==> src/rtl/shift_issue_stage.sv <==
// shift_issue_stage: ID->EX issue register for SLL/SRA/ROR; SHIFT_FWD_EN adds EX/MEM and MEM/WB forwarding of Rs
module shift_issue_stage #(
  parameter int DATA_W = 16,
  parameter int AMT_W  = 4,
  parameter int RA_W   = 4
) (
  input  logic              clk,
  input  logic              rst_n,
  input  logic              id_valid,
  output logic              id_ready,
  input  logic [3:0]        id_opcode,
  input  logic [RA_W-1:0]   id_rs_addr,
  input  logic [DATA_W-1:0] id_rs_data,
  input  logic [RA_W-1:0]   id_rd_addr,
  input  logic [AMT_W-1:0]  id_imm,
  input  logic              flush,
  input  logic              exmem_wr_en,
  input  logic [RA_W-1:0]   exmem_rd,
  input  logic [DATA_W-1:0] exmem_data,
  input  logic              memwb_wr_en,
  input  logic [RA_W-1:0]   memwb_rd,
  input  logic [DATA_W-1:0] memwb_data,
  output logic [DATA_W-1:0] Shift_In,
  output logic [AMT_W-1:0]  Shift_Val,
  output logic [1:0]        Mode,
  output logic [RA_W-1:0]   ex_rd,
  output logic              ex_valid,
  input  logic              ex_ready,
  output logic [15:0]       shift_cnt
);
  logic              is_shift;
  logic              accept;
  logic [DATA_W-1:0] rs_val;
  assign is_shift = id_opcode inside {4'b0100, 4'b0101, 4'b0110};
  assign id_ready = ~ex_valid | ex_ready;
  assign accept   = id_valid & id_ready & is_shift & ~flush;
`ifdef SHIFT_FWD_EN
  logic rs_nz;
  assign rs_nz = |id_rs_addr;
  always_comb
    rs_val = (exmem_wr_en && exmem_rd == id_rs_addr && rs_nz) ? exmem_data :
             (memwb_wr_en && memwb_rd == id_rs_addr && rs_nz) ? memwb_data : id_rs_data;
`else
  logic unused_fwd;
  assign unused_fwd = ^{exmem_wr_en, exmem_rd, exmem_data, memwb_wr_en, memwb_rd, memwb_data};
  assign rs_val = id_rs_data;
`endif
  always_ff @(posedge clk or negedge rst_n) begin
    if (!rst_n) begin
      ex_valid  <= 1'b0;
      Shift_In  <= '0;
      Shift_Val <= '0;
      Mode      <= 2'b00;
      ex_rd     <= '0;
      shift_cnt <= '0;
    end else begin
      ex_valid <= flush ? 1'b0 : accept | (ex_valid & ~ex_ready);
      if (accept) begin
        Shift_In  <= rs_val;
        Shift_Val <= id_imm;
        Mode      <= id_opcode[1:0];
        ex_rd     <= id_rd_addr;
        shift_cnt <= shift_cnt + 16'(~&shift_cnt);
      end
    end
  end
endmodule

==> config.mk <==
export PLATFORM = asap7
export DESIGN_NAME = shift_issue_stage
export DESIGN_NICKNAME = d
export VERILOG_FILES = /design/src/rtl/shift_issue_stage.sv
export SDC_FILE = /design/constraint.sdc
export NUM_CORES = 1
export LEC_CHECK = 0
export ABC_AREA = 1
export ABC_CLOCK_PERIOD_IN_PS = 763
export BUFFER_PORTS_ARGS = -buffer_cell BUFx2_ASAP7_75t_R
export CORE_MARGIN = 2
export CORE_UTILIZATION = 50
export CORNER = TC
export DETAILED_ROUTE_END_ITERATION = 7
export PLACE_DENSITY = 0.93
export REMOVE_ABC_BUFFERS = 1
export SLEW_MARGIN = 40
export SYNTH_ARGS = -nofsm -noshare
export SYNTH_HDL_FRONTEND = slang
export SYNTH_SLANG_ARGS = --single-unit
==> constraint.sdc <==
# times in ps, capacitances in fF
create_clock -name clk -period 763 [get_ports clk]
set_input_delay 76.3 -clock clk [delete_from_list [all_inputs] [get_ports clk]]
set_output_delay 76.3 -clock clk [all_outputs]
set_load 10 [all_outputs]
Word level (Yosys, flattened, before mapping)
Index checks and enable logic that the tools add are counted.
{"block": "word_totals", "inputBits": 79, "output_inout_bits": 44, "reg_bits": 43, "wordCells": 23}
{"block": "op_classes", "n_addsub": 1, "reduce_logical": 3, "eq_ne": 3, "n_bitwise": 9, "n_mux": 1}
{"cell": "$add 16x1->16", "n": 1}
{"cell": "$reduce_and 16->1", "n": 1}
{"cell": "$eq 4x3->1 const B", "n": 3}
{"cell": "$and 1x1->1", "n": 4}
{"cell": "$not 1->1", "n": 3}
{"cell": "$reduce_bool 3->1", "n": 1}
{"cell": "$or 1x1->1", "n": 2}
{"cell": "$logic_not 1->1", "n": 1}
{"cell": "$mux 1", "n": 1}

Logic depth before layout (Yosys ltp)
Gate-level depths: netlist of the first run.
{"block": "logic_depth", "ltp_word": 7, "depth_mapped": 9}

Least setup slack after synthesis of the first run
OpenSTA, ideal clock, no wires.
{"block": "synth_timing", "path_type": "reg-to-reg", "start": "register ex_valid", "end": "register shift_cnt[13]", "setup_ps": 21.4, "slack_ps": 474.9, "path_stages_with_launch": 10, "t_arrival_ps": 266.8, "n_path_buf": 0, "required_ps": 741.6, "path_cell_list": "DFFASRHQNx1 > INVx4 > NAND2x2 > NAND2x2 > NOR3x2 > NAND2x2 > NOR2x2 > NAND2x2 > NOR2x1 > NOR2x2"}
{"block": "synth_between", "elab_chain_cells": 5}
{"item": "start: declaration", "line_no": "27", "source": "output logic ex_valid,"}
{"item": "start signal: assignment", "line_no": "57", "source": "ex_valid <= flush ? 1'b0 : accept | (ex_valid & ~ex_ready);"}
{"item": "$not 1->1", "line_no": "35", "source": "assign id_ready = ~ex_valid | ex_ready;"}
{"item": "$or 1x1->1", "line_no": "35"}
{"item": "named net id_ready", "line_no": "10", "source": "output logic id_ready,"}
{"item": "$and 1x1->1 (3 in a row)", "line_no": "36", "source": "assign accept = id_valid & id_ready & is_shift & ~flush;"}
{"item": "end signal: assignment", "line_no": "63", "source": "shift_cnt <= shift_cnt + 16'(~&shift_cnt);"}
{"item": "end: declaration", "line_no": "29", "source": "output logic [15:0] shift_cnt"}
The timed path passes the listed nets, and every way through them passes these cells.
A chain may end at the register's enable or synchronous reset.

Worst setup path after layout of the first run
{"block": "layout_timing", "start": "register shift_cnt[9]", "end": "output shift_cnt[9]"}
No word-level cell between the ends.

==> flow_summary.toml, run 1 <==
[setup_path]
crit_arrival_ps = 213
crit_fanout = 3
worst-setup-path-type = "reg -> out"
r2r_start = "shift_cnt[3]"
cp-start-kind = "flip-flop"
cp.required_ps = 687
worstRegToRegCells = 8
r2r_slack_ps = 481
endpoint_kind = "primary output"
reg2reg_to = "shift_cnt[12]"

[sta]
finalCriticalPeriod_ps = 290
post-route-period-util_pct = 38.0
setup_viol = 0
setup_ws_ps = 473
fin_tns_setup_ps = 0
tightest_slew_ps = 83.5
drv_slew = 0
fin_skew_ps = 5.05
rsz0062_at_grt = "false"
slew_headroom_pct = 73.9
hold_violations = 0
max_freq_mhz = 3450

[routing]
viasPerCell = 5.39
wl_per_cell_um = 1.61
drt_pass1_iterations = 2
drc = 0
ant_nets = 0
wirelength_um = 639
drt-initial-drc-count = 72
num_vias = 2141

[synth]
ys_seq_area_share_pct = 51.7
postSynthCellCount = 216
synth_cell_types = 25
yosys.area.top_type_share_pct = 51.7
ys_seq_elements = 43
synth_area_leaders = "DFFASRHQNx1 52%, NOR2x1 10%, AO21x1 7.5%, INVx1 6.1%, NAND2x1 3.6%"
avgSynthCellArea_um2 = 0.146
ys_warn_count = 1
synth_top_area_cell = "DFFASRHQNx1"
syn_area_um2 = 31.5

[floorplan]
fp.dieH_um = 11.9
num_rows = 28
die_w_um = 11.9
pin_count = 123
dieArea_um2 = 143
core_area_um2 = 59.6
initial_core_util_pct = 52.9

[final_layout]
final_util_pct = 70.0
multi_input_area_um2 = 12.5
register_area_um2 = 16.3
drive_gt1_share_pct = 34.3
fillCellCount = 304
fin_nets = 419
layout.cells.most_common = "BUFx2"
most-common-layout-cells = "81 x BUFx2, 44 x INVx1, 43 x DFFASRHQNx1, 43 x TIEHIx1, 37 x NOR2x1"
synthToLayoutAreaGrowth_pct = 32.2
stdcell_area_um2 = 41.7
diodes = 0

[clock_tree]
clk_latency_ps = 55
ctsResizeCount = 0
numCtsBuffers = 5
htree_levels = 2
cts_buffer_depth = 2
cts_hold_buf = 0
tritoncts = "done"
cts.clk_slew.worst_paths_ps = 41
cts_setup_buffers = 0
cts_sinks = 43
cts_root_buf = "BUFx2"

[placement]
gp_congestion = 0.535
dpl.hpwl_um = 534
dp_slack_ps = 468
io_buffers = 76
dpl-instance-area_um2 = 40.6

[worst_hold_path]
min_path_type = "in -> async"

[power]
leakagePower_nw = 28.5
powerDensity_nw_per_um2 = 6090
peakVddDrop_uv = 1620

[run]
maxCapViolCount = 0

[grt]
first_global_vias = 2093
grt_max_degree = 44
track_usage_pct = 5.55
grt_pass1_wl_um = 1020
gr-total-overflow = 0

[run_status]
status = "finished clean"
[through the flow]
stage | total power, mW | instances | hold WS (ps)
after global routing | 0.263 | 397 | 16.8
after CTS | 0.255 | 395 | 21.0
after detailed placement | 0.220 | 387 | 63.1
after global placement | 0.218 | 385 | 61.8
after floorplan | 0.192 | 253 | 55.1
final | 0.254 | 397 | 22.4
[synth_stat cells, drive strengths merged]
library cell  instances
OAI21                 2
XOR2                  7
AO21                 27
NAND2                20
OA21                  1
NOR3                  5
AND3                  2
DFFASRHQN            43
NOR2                 43
TIEHI                 1
AND2                  3
INV                  49
NAND3                 1
BUF                   5
AND4                  1
OA22                  1
AOI21                 5
[power breakdown]
part / internal, mW / leakage, nW / switching [mW] / total (mW)
clock: 0.0136 / 0.853 / 0.0226 / 0.0362
combinational: 0.0385 / 20.0 / 0.0880 / 0.127
sequential: 0.0771 / 7.58 / 0.0139 / 0.0910
[routing by layer]
metal	global-route usage, %	routed length (µm)
M3	10.1	269
M4	3.31	96
M5	2.44	48
M6	0	0
M7	0	0
M2	11.7	225
[logic make-up after synthesis]
| family | share of synthesized area [%] |
|---|---|
| XOR/XNOR | 3.65 |
| buffers and inverters | 8.60 |
| other | 0.139 |
| AO/OA/AOI/OAI | 10.9 |
| AND/OR/NAND/NOR | 25.1 |
| flip-flops | 51.7 |
[worst max-delay path by stage]
stage	start	end	slack, ps	depth (start not counted)
floorplan	ex_valid	shift_cnt[0]	442	5
global placement	ex_ready	ex_rd[0]	453	7
global route	shift_cnt[9]	shift_cnt[9]	463	2
detailed placement	ex_ready	Shift_In[15]	468	9
finish	shift_cnt[9]	shift_cnt[9]	473	2
CTS	shift_cnt[9]	shift_cnt[9]	470	2
[critical path: stages, from the launching register on]
cell and delay [ps]:
DFFASRHQNx1 80, INVx1 32, BUFx2 46
[flip-flops by register name, summed over array words and instances, names as in the netlist]
name	count
Mode	2
Shift_Val	4
Shift_In	16
shift_cnt	16
ex_valid	1
ex_rd	4
[area by class of cell]
| class | instances | area share (%) |
|---|---|---|
| clock buffers | 6 | 1.36 |
| clock inverters | 2 | 0.420 |
| inverters | 49 | 5.38 |
| multi-input cells | 118 | 29.9 |
| flip-flops and latches | 43 | 39.1 |
| well taps | 56 | 3.92 |
| tie cells | 43 | 4.51 |
| repair buffers | 80 | 15.4 |
No activity file was read; power rests on OpenSTA's default activity.
==> inputs of run 2 (changes only) <==
--- a/config.mk
+++ b/config.mk
@@ -6,13 +6,13 @@
 export NUM_CORES = 1
 export LEC_CHECK = 0
 export ABC_AREA = 1
-export ABC_CLOCK_PERIOD_IN_PS = 763
+export ABC_CLOCK_PERIOD_IN_PS = 290
 export BUFFER_PORTS_ARGS = -buffer_cell BUFx2_ASAP7_75t_R
 export CORE_MARGIN = 2
-export CORE_UTILIZATION = 50
+export CORE_UTILIZATION = 47
 export CORNER = TC
 export DETAILED_ROUTE_END_ITERATION = 7
-export PLACE_DENSITY = 0.93
+export PLACE_DENSITY = 0.89
 export REMOVE_ABC_BUFFERS = 1
 export SLEW_MARGIN = 40
 export SYNTH_ARGS = -nofsm -noshare
==> constraint.sdc (replaced) <==
# times in ps, capacitances in fF
create_clock -name clk -period 290 [get_ports clk]
set_input_delay 29 -clock clk [delete_from_list [all_inputs] [get_ports clk]]
set_output_delay 29 -clock clk [all_outputs]
set_load 10 [all_outputs]
==> run 2 against run 1 <==
  * Routed wire length rose by 8.5%
  * Register-to-register slack lost 470 ps
  * Combinational power rose to 2.8 times the previous value
  * Sequential share of layout area down 2.6 points
  * Global-route usage about the same
  * Via count up 8.6%
  * Sequential cell count unchanged
  * Critical endpoint is now shift_cnt[14]
  * Largest power group unchanged
==> flow_summary.toml, run 2 (synthesis gave the netlist of run 1 again) <==
[run_status]
status = "finished clean"

[power]
comb_power_share_pct = 51.8
seqPwrFrac_pct = 34.2
switchingPower_uw = 334
switching_share_pct = 48.4
powerDensity_nw_per_um2 = 15400
finalPower_uw = 689
intPower_uw = 355
peakVddDrop_uv = 4030
leakagePower_nw = 31.3
power_frac_clock_pct = 14.0

[sta]
tightest_slew_ps = 54.0
rsz0062_at_grt = "false"
max_freq_mhz = 3620
post-route-period-util_pct = 95.2
fin_tns_setup_ps = 0
drv_slew = 0
hold_violations = 0
finalCriticalPeriod_ps = 276
slew_headroom_pct = 83.1
setup_viol = 0
fin_skew_ps = 5.71

[routing]
drt-initial-drc-count = 53
drt_pass1_iterations = 3
routed.top_layer = "M5"
wl_per_cell_um = 1.58
viasPerCell = 5.30
wirelength_um = 693
drc = 0
ant_nets = 0
num_vias = 2325
m3WireLength_um = 319
wl_m4_um = 82
m2_length_um = 255

[final_layout]
synthToLayoutAreaGrowth_pct = 41.7
diodes = 0
most-common-layout-cells = "116 x BUFx2, 44 x INVx1, 43 x DFFASRHQNx1, 43 x TIEHIx1, 37 x NOR2x1"
stdcell_area_um2 = 44.7
fillCellCount = 327
final_util_pct = 70.5
drive_gt1_share_pct = 41.2
largestRegisters = "Shift_In: 16 flops, shift_cnt: 16 flops"
layout.cells.most_common = "BUFx2"
fin_nets = 459

[placement]
io_buffers = 76
gp_congestion = 0.526
dpl.hpwl_um = 526
dpl-instance-area_um2 = 40.8

[grt]
track_usage_pct = 5.56
first_global_vias = 2188
grt_max_degree = 44
gr-total-overflow = 0
grt_pass1_wl_um = 1090

[worst_hold_path]
min_path_cells = 3
min_path_type = "in -> reg"

[clock_tree]
cts_sinks = 43
ctsResizeCount = 0
cts.clk_slew.worst_paths_ps = 42
htree_levels = 2
clk_latency_ps = 55
tritoncts = "done"
cts_root_buf = "BUFx2"
cts_buffer_depth = 2
numCtsBuffers = 5

[floorplan]
fp.dieH_um = 12.2
num_rows = 29
dieArea_um2 = 149
core_area_um2 = 63.4
initial_core_util_pct = 49.7
die_w_um = 12.2
pin_count = 123

[setup_path]
crit_arrival_ps = 317
worst-setup-path-type = "reg -> reg"
cp-start-kind = "flip-flop"
endpoint_kind = "flip-flop"
crit_fanout = 4
worstRegToRegCells = 7
cp.required_ps = 331

[run]
maxCapViolCount = 0
## run 2: worst paths after layout
check	to	slack [ps]	from
setup / recovery	shift_cnt[14]	14	shift_cnt[12]
hold / removal	ex_rd[1]	2	id_rd_addr[1]
setup reg to reg	shift_cnt[14]	14	shift_cnt[12]
hold reg to reg	shift_cnt[15]	60	shift_cnt[15]
max in group asynchronous	shift_cnt[1]	218	rst_n
min in group asynchronous	Shift_In[7]	10	rst_n
## run 2: layout make-up
class,instances,area [µm²],area share [%]
timing repair buffer,120,9.35,20.9
clock inverter,2,0.175,0.392
clock buffer,6,0.569,1.27
tap,58,1.69,3.78
multi-input combinational,118,12.5,27.9
inverter,49,2.25,5.02
tie,43,1.88,4.21
sequential,43,16.3,36.5
## run 2: layer usage
metal / GRT usage (%) / vias up
M1: - / 919
M2: 11.4 / 1215
M3: 11.1 / 157
M4: 2.87 / 34
M5: 1.77 / 0
M6: 0 / 0
M7: 0 / -
## run 2: through the flow
stage | worst slack (ps) | hold WS [ps] | instances
after floorplan | -30.8 | 7.84 | 253
after global placement | 19.1 | 42.4 | 392
after detailed placement | 16.0 | 43.3 | 392
after CTS | 12.0 | 0.490 | 429
after global routing | 3.63 | 0.0233 | 439
final | 14.0 | 2.48 | 439
## run 2: what timing repair did
| action | in CTS | in global routing |
|---|---|---|
| hold buffers | 29 | 6 |
| setup buffers | 0 | 2 |
| hold endpoints to repair | 27 | 27 |
| endpoints found under the setup margin | 0 | 1 |
## run 2: critical path, cell delays in order, from the launching register on
cell         delay (ps)
DFFASRHQNx1          82
NOR2x2               26
NAND2x2              23
NOR2x2               16
NAND2x2              23
AND3x1               41
NAND2x1              14
XOR2x2               34
## run 2: power by group through the flow
stage | Sequential, mW | Combinational (mW) | Clock [mW]
floorplan | 0.242 | 0.264 | 0
global placement | 0.241 | 0.339 | 0
detailed placement | 0.243 | 0.341 | 0
CTS | 0.237 | 0.349 | 0.0971
global route | 0.239 | 0.370 | 0.101
finish | 0.236 | 0.357 | 0.0963
==> inputs of run 3 (changes only) <==
--- a/config.mk
+++ b/config.mk
@@ -8,11 +8,12 @@
 export ABC_AREA = 1
 export ABC_CLOCK_PERIOD_IN_PS = 290
 export BUFFER_PORTS_ARGS = -buffer_cell BUFx2_ASAP7_75t_R
-export CORE_MARGIN = 2
 export CORE_UTILIZATION = 47
 export CORNER = TC
+export CTS_BUF_LIST = BUFx16f_ASAP7_75t_R
 export DETAILED_ROUTE_END_ITERATION = 7
 export PLACE_DENSITY = 0.89
+export RECOVER_POWER = 50
 export REMOVE_ABC_BUFFERS = 1
 export SLEW_MARGIN = 40
 export SYNTH_ARGS = -nofsm -noshare
==> run 3 against run 2 <==
  * Clock skew down 3.5 ps
  * Global-route usage up 1.3 points
  * Largest cell class unchanged
  * Sequential share of layout area up 1.8 points
  * Worst hold slack worse by 1.9 ps
  * Setup slack better by 7.3 ps
  * Register-to-register slack better by 7 ps
  * Final cell count down 8.2%
  * Non-clock buffer count down 37
==> flow_summary.toml, run 3 (synthesis gave the netlist of run 1 again) <==
[grt]
track_usage_pct = 6.87
grt_max_degree = 44
gr-total-overflow = 0
grt_pass1_wl_um = 919
first_global_vias = 2103

[final_layout]
most-common-layout-cells = "79 x BUFx2, 44 x INVx1, 43 x DFFASRHQNx1, 43 x TIEHIx1, 37 x NOR2x1"
drive_gt1_share_pct = 34.7
fillCellCount = 350
stdcell_area_um2 = 42.5
fin_cells = 403
diodes = 0
fin_nets = 422
largestRegisters = "Shift_In: 16 flops, shift_cnt: 16 flops"
layout.cells.most_common = "BUFx2"
synthToLayoutAreaGrowth_pct = 34.9

[worst_hold_path]
min_path_type = "in -> reg"

[placement]
dpl-instance-area_um2 = 40.6
place_inst = 393
io_buffers = 76
gp_congestion = 0.497
dpl.hpwl_um = 450

[clock_tree]
clk_latency_ps = 40
htree_levels = 2
tritoncts = "done"
cts_sinks = 43
cts.clk_slew.worst_paths_ps = 10
cts_setup_buffers = 0
numCtsBuffers = 5
cts_root_buf = "BUFx16f"
cts_buffer_depth = 2

[floorplan]
core_area_um2 = 66.0
dieArea_um2 = 104
initial_core_util_pct = 47.7
fp.dieH_um = 10.2
pin_count = 123
num_rows = 30
die_w_um = 10.2

[routing]
m2_length_um = 195
viasPerCell = 5.32
drt_pass1_iterations = 2
num_vias = 2142
wirelength_um = 560
wl_per_cell_um = 1.39
ant_nets = 0
drt-initial-drc-count = 19
m3WireLength_um = 256
drc = 0
wl_m4_um = 77

[power]
comb_power_share_pct = 44.4
switching_share_pct = 43.6
switchingPower_uw = 333
intPower_uw = 431
leakagePower_nw = 29.3
power_frac_clock_pct = 24.3
seqPwrFrac_pct = 31.3
peakVddDrop_uv = 5600
powerDensity_nw_per_um2 = 18000

[run]
maxCapViolCount = 0

[setup_path]
endpoint_kind = "flip-flop"
crit_fanout = 5
crit_arrival_ps = 291
critPathMaxStageDelay_ps = 73
critPathBufInv = 0
cp.required_ps = 313
cp_cell_sequence = "NOR2x2, NAND2x2, NOR2x2, NAND2x2, NAND2x2, NOR3x1, AOI21x1, NOR2x2"
crit_path_top_delay_cell = "DFFASRHQNx1"
worst-setup-path-type = "reg -> reg"
cp-start-kind = "flip-flop"
crit_family = "simple AND/OR/NAND/NOR gates"
r2r_slack_ps = 21

[sta]
slew_headroom_pct = 74.4
fin_tns_setup_ps = 0
setup_viol = 0
hold_violations = 0
finalCriticalPeriod_ps = 269
tightest_slew_ps = 81.8
post-route-period-util_pct = 92.6
fin_skew_ps = 2.23
max_freq_mhz = 3720
rsz0062_at_grt = "false"
drv_slew = 0

[run_status]
status = "finished clean"
-- run 3: area by class of cell --
cell class	instances	area (µm²)	area share, %
multi-input combinational	118	12.5	29.3
clock buffer	5	1.60	3.77
timing repair buffer	83	6.17	14.5
clock inverter	2	0.117	0.274
tie	43	1.88	4.42
sequential	43	16.3	38.3
tap	60	1.75	4.11
inverter	49	2.25	5.28
-- run 3: worst paths after layout --
check	start	to	cells after the start
setup / recovery	shift_cnt[12]	shift_cnt[13]	8
max in group asynchronous	rst_n	Shift_Val[0]	3
hold reg to reg	shift_cnt[15]	shift_cnt[15]	1
hold / removal	flush	ex_valid	2
min in group asynchronous	rst_n	ex_rd[2]	2
setup reg to reg	shift_cnt[12]	shift_cnt[13]	8
-- run 3: what timing repair did --
action                     in CTS  in global routing
hold endpoints to repair        0                  8
setup endpoints to repair       0                  0
hold buffers                    0                  1
resized for setup               0                  0
-- run 3: stage by stage --
step                total power [mW]  hold WS, ps  worst slack (ps)  util, %
finish                         0.764        0.620              21.3     64.4
global route                   0.785        0.600              9.00     64.4
CTS                            0.767        0.585              18.3     64.1
detailed placement             0.581         43.5              15.6     61.5
global placement               0.577         42.3              18.7     61.5
floorplan                      0.505         7.84             -30.8        -
-- run 3: per-layer routing --
| metal | track usage [%] | vias up | share of wire, % |
|---|---|---|---|
| M2 | 15.5 | 1133 | 35 |
| M1 | - | 844 | - |
| M3 | 12.6 | 132 | 46 |
| M7 | 0 | - | 0 |
| M5 | 2.48 | 0 | 5.5 |
| M4 | 3.43 | 33 | 14 |
| M6 | 0 | 0 | 0 |
-- run 3: power by group through the flow --
stage	combinational, mW	sequential [mW]	clock [mW]
5_1_grt	0.351	0.242	0.192
3_5_place_dp	0.339	0.242	0
2_1_floorplan	0.264	0.242	0
6_report	0.339	0.239	0.186
3_3_place_gp	0.335	0.241	0
4_1_cts	0.340	0.240	0.188
-- run 3: worst reg2reg max path: stages, from the launching register on --
cell	delay, ps
DFFASRHQNx1	73
NOR2x2	27
NAND2x2	24
NOR2x2	17
NAND2x2	23
NAND2x2	22
NOR3x1	33
AOI21x1	22
NOR2x2	11
